## src/rtl/calc_pkg.sv

```systemverilog
// Shared encodings for the calculator command sequencer: calculator pin codes, ALU selects
// and the sequencer state type.
package calc_pkg;

    localparam logic [2:0] OPC_IDLE    = 3'b000;
    localparam logic [2:0] OPC_LOAD_A  = 3'b001;
    localparam logic [2:0] OPC_LOAD_B  = 3'b011;
    localparam logic [2:0] OPC_COMPUTE = 3'b101;

    localparam logic [1:0] CALC_ADD = 2'b00;
    localparam logic [1:0] CALC_SUB = 2'b01;
    localparam logic [1:0] CALC_MUL = 2'b10;
    localparam logic [1:0] CALC_DIV = 2'b11;

    typedef enum logic [3:0] {
        StInit,
        StGapS,
        StIdle,
        StLoadA,
        StGapA,
        StLoadB,
        StGapB,
        StCompute,
        StResp
    } seq_state_e;

    function automatic int unsigned max3(input int unsigned a, input int unsigned b,
                                         input int unsigned c);
        int unsigned m;
        m = (a > b) ? a : b;
        return (m > c) ? m : c;
    endfunction

endpackage

```

## src/rtl/calc_strobe_timer.sv

```systemverilog
// Loadable down-counter shared by the enter, settle and compute-timeout waits.
// expired is high while the count sits at zero.
module calc_strobe_timer #(
    parameter int unsigned WIDTH = 5
) (
    input  logic             clk,
    input  logic             reset_n,
    input  logic             load,
    input  logic [WIDTH-1:0] load_value,
    output logic [WIDTH-1:0] count,
    output logic             expired
);

    logic [WIDTH-1:0] count_q;

    always_ff @(posedge clk or negedge reset_n) begin
        if (!reset_n) begin
            count_q <= '0;
        end else if (load) begin
            count_q <= load_value;
        end else if (count_q != '0) begin
            count_q <= count_q - WIDTH'(1);
        end
    end

    assign count   = count_q;
    assign expired = (count_q == '0);

endmodule

```

## src/rtl/calc_cmd_sequencer.sv

```systemverilog
// Command front-end for the 4-bit calculator: replays start / load A / load B / compute on the
// calculator pins for each accepted command and returns the captured result on a response port.
module calc_cmd_sequencer
    import calc_pkg::*;
#(
    parameter int unsigned ENTER_CYCLES   = 1,
    parameter int unsigned SETTLE_CYCLES  = 1,
    parameter int unsigned TIMEOUT_CYCLES = 16,
    parameter bit          SKIP_SAME_A    = 1'b1
) (
    input  logic       clk,
    input  logic       reset_n,
    input  logic       cmd_valid,
    output logic       cmd_ready,
    input  logic [3:0] cmd_a,
    input  logic [3:0] cmd_b,
    input  logic [1:0] cmd_op,
    output logic       start,
    output logic       enter,
    output logic [3:0] data_in,
    output logic [2:0] op_code,
    output logic [1:0] compute_op,
    input  logic [7:0] calc_result,
    input  logic       calc_done,
    input  logic       calc_negative,
    input  logic       calc_div0,
    output logic       rsp_valid,
    input  logic       rsp_ready,
    output logic [7:0] rsp_result,
    output logic [2:0] rsp_flags
);

    localparam int unsigned CNT_W =
        $clog2(max3(ENTER_CYCLES, SETTLE_CYCLES, TIMEOUT_CYCLES) + 1);
    localparam logic [CNT_W-1:0] ENTER_LOAD   = CNT_W'(ENTER_CYCLES - 1);
    localparam logic [CNT_W-1:0] SETTLE_LOAD  = CNT_W'(SETTLE_CYCLES - 1);
    localparam logic [CNT_W-1:0] TIMEOUT_LOAD = CNT_W'(TIMEOUT_CYCLES - 1);

    seq_state_e state_q, state_d;
    logic [3:0] a_q, a_d, b_q, b_d, last_a_q, last_a_d;
    logic [1:0] op_q, op_d;
    logic       a_valid_q, a_valid_d;

    logic             tmr_load;
    logic [CNT_W-1:0] tmr_value, tmr_count;
    logic             tmr_expired;
    logic             compute_first;

    logic       start_d, enter_d, cmd_ready_d, rsp_valid_d;
    logic [3:0] data_in_d;
    logic [2:0] op_code_d;
    logic [1:0] compute_op_d;
    logic [7:0] rsp_result_d;
    logic [2:0] rsp_flags_d;

    calc_strobe_timer #(
        .WIDTH (CNT_W)
    ) u_timer (
        .clk        (clk),
        .reset_n    (reset_n),
        .load       (tmr_load),
        .load_value (tmr_value),
        .count      (tmr_count),
        .expired    (tmr_expired)
    );

    // The calculator can answer no earlier than the cycle after it first sees COMPUTE.
    assign compute_first = (tmr_count == TIMEOUT_LOAD);

    always_comb begin
        state_d      = state_q;
        a_d          = a_q;
        b_d          = b_q;
        op_d         = op_q;
        last_a_d     = last_a_q;
        a_valid_d    = a_valid_q;
        tmr_load     = 1'b0;
        tmr_value    = '0;
        rsp_result_d = rsp_result;
        rsp_flags_d  = rsp_flags;

        case (state_q)
            StInit: begin
                // First cycle raises start, second cycle drops it.
                if (start) begin
                    state_d   = StGapS;
                    tmr_load  = 1'b1;
                    tmr_value = SETTLE_LOAD;
                end
            end
            StGapS: begin
                if (tmr_expired) state_d = StIdle;
            end
            StIdle: begin
                if (cmd_valid && cmd_ready) begin
                    a_d       = cmd_a;
                    b_d       = cmd_b;
                    op_d      = cmd_op;
                    tmr_load  = 1'b1;
                    tmr_value = ENTER_LOAD;
                    if (SKIP_SAME_A && a_valid_q && (cmd_a == last_a_q)) begin
                        state_d = StLoadB;
                    end else begin
                        state_d = StLoadA;
                    end
                end
            end
            StLoadA: begin
                if (tmr_expired) begin
                    state_d   = StGapA;
                    tmr_load  = 1'b1;
                    tmr_value = SETTLE_LOAD;
                end
            end
            StGapA: begin
                if (tmr_expired) begin
                    state_d   = StLoadB;
                    tmr_load  = 1'b1;
                    tmr_value = ENTER_LOAD;
                    last_a_d  = a_q;
                    a_valid_d = 1'b1;
                end
            end
            StLoadB: begin
                if (tmr_expired) begin
                    state_d   = StGapB;
                    tmr_load  = 1'b1;
                    tmr_value = SETTLE_LOAD;
                end
            end
            StGapB: begin
                if (tmr_expired) begin
                    state_d   = StCompute;
                    tmr_load  = 1'b1;
                    tmr_value = TIMEOUT_LOAD;
                end
            end
            StCompute: begin
                if (calc_done && !compute_first) begin
                    state_d      = StResp;
                    rsp_result_d = calc_result;
                    rsp_flags_d  = {1'b0, calc_div0, calc_negative};
                end else if (tmr_expired) begin
                    // The calculator's A register can no longer be trusted.
                    state_d      = StResp;
                    rsp_result_d = '0;
                    rsp_flags_d  = 3'b100;
                    a_valid_d    = 1'b0;
                end
            end
            StResp: begin
                if (rsp_ready) state_d = StIdle;
            end
            default: state_d = StInit;
        endcase

        // Pin values are decoded from the next state so the output flops track the state.
        start_d      = (state_d == StInit);
        enter_d      = (state_d == StLoadA) || (state_d == StLoadB);
        cmd_ready_d  = (state_d == StIdle);
        rsp_valid_d  = (state_d == StResp);
        data_in_d    = data_in;
        compute_op_d = compute_op;
        op_code_d    = OPC_IDLE;
        case (state_d)
            StLoadA: begin
                op_code_d = OPC_LOAD_A;
                data_in_d = a_d;
            end
            StGapA:  op_code_d = OPC_LOAD_A;
            StLoadB: begin
                op_code_d = OPC_LOAD_B;
                data_in_d = b_d;
            end
            StGapB:  op_code_d = OPC_LOAD_B;
            StCompute: begin
                op_code_d    = OPC_COMPUTE;
                compute_op_d = op_d;
            end
            default: op_code_d = OPC_IDLE;
        endcase
    end

    always_ff @(posedge clk or negedge reset_n) begin
        if (!reset_n) begin
            state_q    <= StInit;
            a_q        <= '0;
            b_q        <= '0;
            op_q       <= '0;
            last_a_q   <= '0;
            a_valid_q  <= 1'b0;
            start      <= 1'b0;
            enter      <= 1'b0;
            cmd_ready  <= 1'b0;
            rsp_valid  <= 1'b0;
            data_in    <= '0;
            op_code    <= '0;
            compute_op <= '0;
            rsp_result <= '0;
            rsp_flags  <= '0;
        end else begin
            state_q    <= state_d;
            a_q        <= a_d;
            b_q        <= b_d;
            op_q       <= op_d;
            last_a_q   <= last_a_d;
            a_valid_q  <= a_valid_d;
            start      <= start_d;
            enter      <= enter_d;
            cmd_ready  <= cmd_ready_d;
            rsp_valid  <= rsp_valid_d;
            data_in    <= data_in_d;
            op_code    <= op_code_d;
            compute_op <= compute_op_d;
            rsp_result <= rsp_result_d;
            rsp_flags  <= rsp_flags_d;
        end
    end

endmodule

```

## config.mk

```make
export PLATFORM = ihp-sg13g2
export DESIGN_NAME = calc_cmd_sequencer
export DESIGN_NICKNAME = d
export VERILOG_FILES = /design/src/rtl/calc_pkg.sv /design/src/rtl/calc_strobe_timer.sv /design/src/rtl/calc_cmd_sequencer.sv
export SDC_FILE = /design/constraint.sdc
export NUM_CORES = 1
export LEC_CHECK = 0
export BUFFER_PORTS_ARGS = -buffer_cell sg13g2_buf_2
export CAP_MARGIN = 20
export CORE_UTILIZATION = 50
export CTS_BUF_LIST = sg13g2_buf_4 sg13g2_buf_8
export CTS_CLUSTER_SIZE = 8
export DETAILED_ROUTE_END_ITERATION = 10
export PLACE_DENSITY_LB_ADDON = 0.08
export SYNTH_ARGS = -nofsm -noshare
export SYNTH_HDL_FRONTEND = slang
export SYNTH_SLANG_ARGS = --single-unit
```

## constraint.sdc

```tcl
create_clock -name clk -period 1.4 [get_ports clk]
set_input_delay 0.21 -clock clk [delete_from_list [all_inputs] [get_ports clk]]
set_output_delay 0.21 -clock clk [all_outputs]
set_load 0.005 [all_outputs]
```

==> results of run 1 <==
layer usage:
metal	vias to the layer above	global-route usage	share of wire
Metal4	0	0.00308	0.024
Metal2	778	0.190	0.58
Metal5	-	0	0
Metal3	32	0.100	0.39
Metal1	917	-	-
path summary, 6_finish.rpt:
kind	from	to	slack, ns	cells past startpoint
max in group asynchronous	reset_n	last_a_q[0]	0.77	3
min	calc_result[0]	rsp_result[0]	0.16	3
min reg2reg	rsp_flags[2]	rsp_flags[2]	0.29	2
max	state_q[2]	data_in[0]	0.003	9
max reg2reg	state_q[2]	data_in[0]	0.003	9
min in group asynchronous	reset_n	b_q[1]	0.23	1
where the power goes:
group | switching [mW] | internal [mW]
sequential | 0.198 | 2.55
combinational | 0.753 | 0.826
clock | 0.278 | 0.238
logic make-up after synthesis:
kind of cell	share of synthesized area
simple gates	0.143
flops	0.583
compound gates	0.0876
buf+inv	0.0579
mux	0.110
xor+xnor	0.0184
through the flow:
stage | util | hold slack (ns) | power (mW) | instance area [µm²] | TNS, ns
detailed placement | 0.591 | 0.284 | 4.19 | 4540 | -0.294
finish | 0.630 | 0.156 | 4.85 | 4840 | 0
global placement | 0.591 | 0.281 | 4.12 | 4540 | -0.233
CTS | 0.612 | 0.146 | 4.73 | 4700 | 0
global route | 0.630 | 0.130 | 5.12 | 4840 | -0.592
floorplan | - | 0.272 | 3.64 | 3950 | 0
area by class of cell:
class	count	area, µm²	share of cell area
timing repair buffer	95	862	0.178
inverter	17	92.5	0.0191
sequential	47	2310	0.477
multi-input combinational	124	1440	0.298
clock inverter	1	5.44	0.00112
clock buffer	9	131	0.0270
repair_timing:
action	in CTS	in global routing
pin swaps	2	11
setup buffers	1	14
setup endpoints to repair	4	12
gates resized for setup	4	7
layout by cell type (no fill, tap or decap):
master / count
nor4_2: 1
nor2_1: 9
nand2_1: 8
buf_2: 56
and3_1: 1
buf_4: 12
inv_1: 18
nand3_1: 6
nor3_2: 2
nor2b_1: 4
nand2b_1: 9
nand4_1: 5
nand3b_1: 5
and2_1: 3
dfrbpq_1: 44
nor2b_2: 2
nor3_1: 3
xor2_1: 4
a22oi_1: 14
dfrbpq_2: 3
buf_1: 33
and4_1: 1
xnor2_1: 1
mux2_1: 24
a21o_1: 1
o21ai_1: 13
a21oi_1: 7
buf_8: 3
or3_1: 1
cells in the mapped netlist, drive strengths merged:
cell,count,share of area
nand2b,9,0.021
dfrbpq,47,0.58
inv,17,0.023
nand3,6,0.014
nor2b,6,0.015
nand4,5,0.014
xnor2,1,0.0037
nand3b,5,0.016
or3,1,0.0032
o21ai,13,0.030
and2,3,0.0069
mux2,24,0.11
nor3,5,0.013
nor2,9,0.017
and3,1,0.0032
nand2,8,0.015
nor4,1,0.0028
xor2,4,0.015
a21oi,7,0.016
a22oi,14,0.038
and4,1,0.0037
a21o,1,0.0032
buf,11,0.034
flip-flops by register name, indices dropped and copies added (netlist names):
register / flops
a_valid_q: 1
rsp_flags: 3
start: 1
enter: 1
compute_op: 2
rsp_valid: 1
state_q: 3
last_a_q: 4
b_q: 4
op_code: 3
rsp_result: 8
a_q: 4
cmd_ready: 1
op_q: 2
u_timer.count: 5
data_in: 4
worst max-delay path: cells and delay by family, from the launching register on:
| kind | cells | cell delay [ns] |
|---|---|---|
| DFF | 1 | 0.23 |
| and+or+nand+nor | 2 | 0.23 |
| muxes | 2 | 0.25 |
| buffers and inverters | 2 | 0.20 |
| AOI/OAI and AO/OA | 3 | 0.36 |
==> run_results.csv, run 1 <==
group,metric,value,unit
run_status,status,"completed",
clock_tree,htree_num_levels,3,
floorplan,initial_core_util,0.515,
place,place_hpwl,6.00,mm
final_layout,fillers,400,
power,p_leak,204,nW
yosys,syn_nets,224,
yosys,synth_cells,199,
drt,wl_metal4,189,µm
global_route,antenna_found_initial,0,
drt,post_drt_wl_per_cell,26.5,µm
power,power_density,1000,nW/µm²
drt,vias,1727,
sta,hold_viol_final,0,
flow_run,maxCapViolCount,0,
power,vdd_drop_max,11700,µV
yosys,yosys_warnings,1,
final_layout,finalNetCount,319,
setup_path,cp.required,1.51,ns
place,place.gp.congestion,0.528,
yosys,yosysSeqAreaShare,0.583,
yosys,synth-seq-cells,47,
floorplan,fp.dieW,124,µm
clock_tree,clockBufferDepth,2,
setup_path,cp_slowest_cell,"dfrbpq_2",
setup_path,startpoint_type,"flop",
drt,drtIter0Drc,110,
sta,drv_fanout,0,
sta,fin_crit_sh,0.998,
setup_path,crit_path_end_kind,"flop",
floorplan,coreArea,7680,µm²
floorplan,ios,49,
sta,worst_slack,0.00273,ns
floorplan,fp.dieArea,15400,µm²
hold_path,hp-class,"input port to flop",
setup_path,crit_path_max_incr_delay,0.23,ns
floorplan,die_y,124,µm
drt,wl,7.77,mm
setup_path,cp_max_fo,6,
place,place_ws,-0.0857,ns
yosys,synth_cell_types,28,
drt,route.antenna.remaining_nets,0,
yosys,syn_area,3950,µm²
sta,drv_slew,0,
sta,rsz0062_at_grt,"true",
final_layout,stdcell_count,293,
sta,slew_headroom,0.886,
setup_path,arrival,1.51,ns
global_route,overflow,0,
global_route,first_global_vias,1810,
clock_tree,clk_latency,0.23,ns
floorplan,tap-cell-count,0,
clock_tree,clock_sink_count,47,
setup_path,critPathKind,"flop to flop",
global_route,grt_pass1_wl,11.8,mm
drt,dr_wl_metal3,3.07,mm
drt,drt-metal2-wl,4.51,mm
clock_tree,numCtsBuffers,9,
clock_tree,clockRootBuffer,"buf_4",
place,port_buffers,48,
final_layout,area_growth_syn_to_layout,22.5,%
final_layout,antenna_cells,0,
sta,tightest_slew,0.286,ns
global_route,track_usage,0.0702,
yosys,syn-mean-instance-area,19.9,µm²
setup_path,path_common_cell,"mux2_1",
sta,min_period,1.40,ns
global_route,grt_max_degree,9,
sta,setup_viol_count_final,0,
clock_tree,hold_buffers,0,
clock_tree,cts.clk_slew.worst_paths,0.05,ns
drt,viasPerCell,5.89,
sta,fmax,0.716,GHz
place,place_inst,268,
drt,drc_errors,0,
drt,drt-pass1-iter-count,4,
floorplan,placementRows,23,
clock_tree,cts_tree,"built",
setup_path,path_cells,"buf_1, nor2b_2, a22oi_1, a21o_1, o21ai_1, nand3b_1, buf_4, mux2_1, mux2_1",
final_layout,drive_above_1_share,0.270,
sta,fin_skew,0.00577,ns
No activity file was read; power rests on OpenSTA's default activity.
==> inputs of run 2 (changes only) <==
--- a/config.mk
+++ b/config.mk
@@ -8,7 +8,7 @@
 export BUFFER_PORTS_ARGS = -buffer_cell sg13g2_buf_2
 export CAP_MARGIN = 20
 export CORE_UTILIZATION = 50
-export CTS_BUF_LIST = sg13g2_buf_4 sg13g2_buf_8
+export CTS_BUF_LIST = sg13g2_buf_8
 export CTS_CLUSTER_SIZE = 8
 export DETAILED_ROUTE_END_ITERATION = 10
 export PLACE_DENSITY_LB_ADDON = 0.08
==> run 2 against run 1 <==
Via count shrank 1.0%. Worst setup slack gained 0.031 ns. Sequential power is essentially flat. Die area is the same. Critical path type unchanged. Largest power group unchanged. Highest routed layer unchanged.
==> run_results.csv, run 2 (same netlist as run 1, synthesis figures left out) <==
group,metric,value,unit
place,port_buffers,48,
global_route,overflow,0,
clock_tree,hold_buffers,0,
setup_path,cp_max_fo,6,
global_route,antenna_found_initial,0,
floorplan,initial_core_util,0.515,
final_layout,fillers,389,
clock_tree,cts_tree,"built",
setup_path,startpoint_type,"flop",
setup_path,path_cells,"buf_8, buf_2, nand3b_1, o21ai_1, nand3b_1, buf_2, nand3_1, buf_4, mux2_1",
sta,min_period,1.37,ns
floorplan,ios,49,
clock_tree,clock_sink_count,47,
drt,wl,7.71,mm
final_layout,most-common-layout-cells,"buf_2 (56), dfrbpq_1 (43), buf_1 (31)",
setup_path,critPathKind,"flop to flop",
flow_run,maxCapViolCount,0,
final_layout,drive_above_1_share,0.275,
setup_path,crit_path_end_kind,"flop",
sta,drv_fanout,0,
final_layout,largest_reg_flops,8,
sta,setup_viol_count_final,0,
clock_tree,clockRootBuffer,"buf_8",
floorplan,die_y,124,µm
final_layout,largest-register,"rsp_result",
final_layout,final_util,0.639,
drt,wl_metal4,203,µm
place,place.gp.congestion,0.528,
setup_path,cp_slowest_cell,"dfrbpq_2",
global_route,grt_max_degree,9,
clock_tree,clockBufferDepth,2,
sta,slew_headroom,0.886,
clock_tree,cts.clk_slew.worst_paths,0.03,ns
power,power_density,1040,nW/µm²
final_layout,multiInputGateArea,1440,µm²
sta,drv_slew,0,
drt,viasPerCell,5.87,
floorplan,tap-cell-count,0,
global_route,first_global_vias,1798,
clock_tree,numCtsBuffers,9,
run_status,status,"completed",
drt,drt-pass1-iter-count,4,
place,place_area,4540,µm²
floorplan,fp.dieW,124,µm
setup_path,arrival,1.41,ns
drt,drtIter0Drc,91,
sta,setup_tns,0,ns
sta,fmax,0.732,GHz
sta,hold_viol_final,0,
drt,route.antenna.remaining_nets,0,
final_layout,finalNetCount,317,
floorplan,fp.dieArea,15400,µm²
final_layout,layout.cells.most_common,"buf_2",
setup_path,crit_path_max_incr_delay,0.22,ns
power,p_leak,203,nW
hold_path,hp-class,"input port to flop",
clock_tree,htree_num_levels,3,
setup_path,cp.required,1.45,ns
drt,drt-metal2-wl,4.48,mm
setup_path,crit_family,"buffers and inverters",
sta,rsz0062_at_grt,"true",
global_route,grt_pass1_wl,11.8,mm
final_layout,regArea,2310,µm²
power,power,5.12,mW
floorplan,placementRows,23,
setup_path,worst-path-buf-inv,4,
final_layout,fin_area,4910,µm²
place,place_hpwl,6.00,mm
drt,drc_errors,0,
drt,dr_wl_metal3,3.03,mm
final_layout,area_growth_syn_to_layout,24.2,%
clock_tree,clk_latency,0.17,ns
global_route,track_usage,0.0698,
floorplan,coreArea,7680,µm²
sta,fin_skew,0.00236,ns
drt,post_drt_wl_per_cell,26.5,µm
sta,tightest_slew,0.286,ns
final_layout,antenna_cells,0,
power,vdd_drop_max,10500,µV
drt,vias,1709,
sta,fin_crit_sh,0.976,
run 2: per-stage QoR:
step	hold slack (ns)	cells	worst slack, ns
2_1_floorplan	0.272	199	0.0671
3_3_place_gp	0.281	268	-0.0590
3_5_place_dp	0.284	268	-0.0857
4_1_cts	0.205	279	0.0319
5_1_grt	0.206	291	-0.102
6_report	0.217	291	0.0342
run 2: power by group:
part / switching, mW / internal [mW]
combinational: 0.748 / 0.821
clock: 0.313 / 0.474
sequential: 0.197 / 2.56
total: 1.26 / 3.86
run 2: worst paths after layout:
check / startpoint / endpoint / slack [ns] / cells past startpoint
worst min register to register: rsp_flags[2] / rsp_flags[2] / 0.29 / 2
worst max register to register: state_q[2] / data_in[0] / 0.03 / 9
worst max-delay path: state_q[2] / data_in[0] / 0.03 / 9
max in group asynchronous: reset_n / last_a_q[0] / 0.70 / 3
min in group asynchronous: reset_n / b_q[1] / 0.29 / 1
worst min-delay path: calc_result[0] / rsp_result[0] / 0.22 / 3
run 2: cell type report:
cell class	count	share of cell area
multi-input cells	124	0.294
clock buffers	9	0.0432
flip-flops and latches	47	0.470
inverters	17	0.0188
repair buffers	93	0.173
clock inverters	1	0.00111
run 2: tightest hold or removal path: cells and delay by family:
family                 cells  cell delay, ns
AO/OA/AOI/OAI              1            0.05
buffers and inverters      2            0.09
run 2: layer usage:
| layer | GRT usage | part of all wire |
|---|---|---|
| Metal3 | 0.0984 | 0.39 |
| Metal2 | 0.192 | 0.58 |
| Metal4 | 0.00185 | 0.026 |
| Metal5 | 0 | 0 |
run 2: timing repair:
action	4_1_cts	5_1_grt
setup buffers	1	12
resized for setup	4	8
setup endpoints to repair	4	8
pin swaps	2	8
==> inputs of run 3 (changes only) <==
--- a/config.mk
+++ b/config.mk
@@ -7,10 +7,12 @@
 export LEC_CHECK = 0
 export BUFFER_PORTS_ARGS = -buffer_cell sg13g2_buf_2
 export CAP_MARGIN = 20
+export CORE_MARGIN = 20
 export CORE_UTILIZATION = 50
 export CTS_BUF_LIST = sg13g2_buf_8
 export CTS_CLUSTER_SIZE = 8
 export DETAILED_ROUTE_END_ITERATION = 10
+export MAX_ROUTING_LAYER = Metal4
 export PLACE_DENSITY_LB_ADDON = 0.08
 export SYNTH_ARGS = -nofsm -noshare
 export SYNTH_HDL_FRONTEND = slang
==> run 3 against run 2 <==
Die area up 8.2%. Largest cell class unchanged. Critical path depth down 2. Final area decreased by 1.6%. Sequential cell count unchanged. Largest power group unchanged. Sequential share of layout area up 0.83 points.
==> run_results.csv, run 3 (same netlist as run 1, synthesis figures left out) <==
group,metric,value,unit
sta,fin_skew,0.00333,ns
setup_path,cp.required,1.46,ns
power,seq_power_share,0.548,
sta,worst_slack,0.0306,ns
clock_tree,clockBufferDepth,2,
power,clkPwrFrac,0.158,
setup_path,critPathKind,"flop to flop",
power,power,5.08,mW
clock_tree,clockRootBuffer,"buf_8",
drt,post_drt_wl_per_cell,27.4,µm
global_route,grt_max_degree,9,
setup_path,crit_path_end_kind,"flop",
floorplan,tap-cell-count,0,
floorplan,placementRows,22,
setup_path,cp_slowest_cell,"dfrbpq_2",
final_layout,finalNetCount,305,
drt,viasPerCell,6.12,
sta,setup_viol_count_final,0,
drt,drtIter0Drc,112,
power,p_leak,189,nW
setup_path,crit_path_max_incr_delay,0.23,ns
final_layout,area_growth_syn_to_layout,22.3,%
setup_path,crit_family,"simple AND/OR/NAND/NOR gates",
setup_path,regToRegStartpoint,"state_q[2]",
hold_path,whs_path_depth,3,
power,vdd_drop_max,6830,µV
setup_path,startpoint_type,"flop",
global_route,first_global_vias,1789,
drt,wl,7.65,mm
floorplan,die_y,129,µm
global_route,track_usage,0.0902,
final_layout,largest-register,"rsp_result",
floorplan,fp.dieW,129,µm
setup_path,r2r_slack,0.03,ns
place,port_buffers,48,
hold_path,hold_start,"calc_result[2]",
sta,setup_tns,0,ns
global_route,grt_pass1_wl,11.7,mm
sta,tightest_slew,0.301,ns
clock_tree,cts.clk_slew.worst_paths,0.03,ns
final_layout,largest_reg_flops,8,
power,power_density,1050,nW/µm²
sta,rsz0062_at_grt,"true",
sta,drv_fanout,0,
drt,vias,1708,
place,place_ws,-0.0915,ns
final_layout,most-common-layout-cells,"buf_2 (54), dfrbpq_1 (41), mux2_1 (24)",
clock_tree,cts_tree,"built",
setup_path,worst-path-buf-inv,0,
sta,min_period,1.37,ns
clock_tree,htree_num_levels,3,
setup_path,path_common_cell,"a21oi_1",
drt,drc_errors,0,
hold_path,min_to,"rsp_result[2]",
final_layout,drive_above_1_share,0.287,
sta,drv_slew,0,
place,place_hpwl,6.01,mm
clock_tree,clock_sink_count,47,
floorplan,coreArea,7340,µm²
run_status,status,"completed",
drt,drt-pass1-iter-count,4,
floorplan,fp.dieArea,16600,µm²
floorplan,initial_core_util,0.538,
hold_path,hp-class,"input port to flop",
power,sw_frac_of_total,0.245,
sta,fin_crit_sh,0.978,
setup_path,rr_endpoint,"compute_op[0]",
setup_path,arrival,1.43,ns
final_layout,fillers,358,
clock_tree,numCtsBuffers,9,
clock_tree,clk_latency,0.17,ns
drt,route.antenna.remaining_nets,0,
global_route,antenna_found_initial,0,
place,place.gp.congestion,0.653,
power,p_int,3.83,mW
setup_path,rr_worst_depth,7,
final_layout,antenna_cells,0,
floorplan,ios,49,
sta,hold_viol_final,0,
sta,slew_headroom,0.880,
sta,fmax,0.730,GHz
setup_path,cp_max_fo,7,
final_layout,layout.cells.most_common,"buf_2",
global_route,overflow,0,
flow_run,maxCapViolCount,0,
power,p_sw,1.25,mW
setup_path,path_cells,"nor4_2, a21oi_1, or3_1, a21oi_1, nand2b_1, nand3_1, mux2_1",
power,combPwrFrac,0.295,
## run 3: cell count changes in the layout (fill, tap and decap cells not counted), sizes merged
cell and delta:
buf -12
## run 3: metal layers
| layer | share of wire | up-vias | GRT usage | wire, µm |
|---|---|---|---|---|
| Metal1 | - | 889 | - | - |
| Metal2 | 0.56 | 776 | 0.170 | 4310 |
| Metal3 | 0.41 | 43 | 0.0982 | 3160 |
| Metal4 | 0.023 | 0 | 0 | 179 |
| Metal5 | 0 | - | - | 0 |
## run 3: how the worst max path moves through the flow
stage	start	endpoint	slack [ns]	cells after the start
2_1_floorplan	state_q[1]	data_in[0]	0.07	10
3_3_place_gp	state_q[1]	data_in[2]	-0.02	7
3_5_place_dp	cmd_a[1]	data_in[2]	-0.09	8
4_1_cts	u_timer.count[2]	data_in[2]	0.02	8
5_1_grt	state_q[0]	data_in[2]	-0.02	8
6_report	state_q[2]	compute_op[0]	0.03	7
## run 3: through the flow
stage	instance area, µm²	hold slack [ns]	cells	utilization
finish	4830	0.215	279	0.658
global route	4830	0.213	279	0.658
CTS	4760	0.205	277	0.648
detailed placement	4510	0.286	265	0.614
global placement	4510	0.289	265	0.614
floorplan	3950	0.272	199	-
## run 3: worst min-delay path: stages
cell     delay [ns]
buf_2          0.06
a22oi_1        0.05
inv_1          0.03
## run 3: area by class of cell
class / instances / area, µm² / share of cell area
clock inverters: 1 / 5.44 / 0.00113
flip-flops and latches: 47 / 2310 / 0.479
clock buffers: 9 / 212 / 0.0439
inverters: 17 / 92.5 / 0.0192
multi-input cells: 124 / 1440 / 0.299
repair buffers: 81 / 766 / 0.158
## run 3: power by group through the flow
stage          registers [mW]  clock network (mW)  logic, mW
2_1_floorplan            2.72                   0      0.924
3_3_place_gp             2.75                   0       1.35
3_5_place_dp             2.78                   0       1.39
4_1_cts                  2.76               0.822       1.44
5_1_grt                  2.82               0.871       1.65
6_report                 2.78               0.801       1.50
## run 3: repair_timing
item                       4_1_cts  5_1_grt
setup endpoints to repair        4       15
setup buffers                    2        2
pin swaps                        1       11
hold buffers                     0        0
resized for setup                3       13
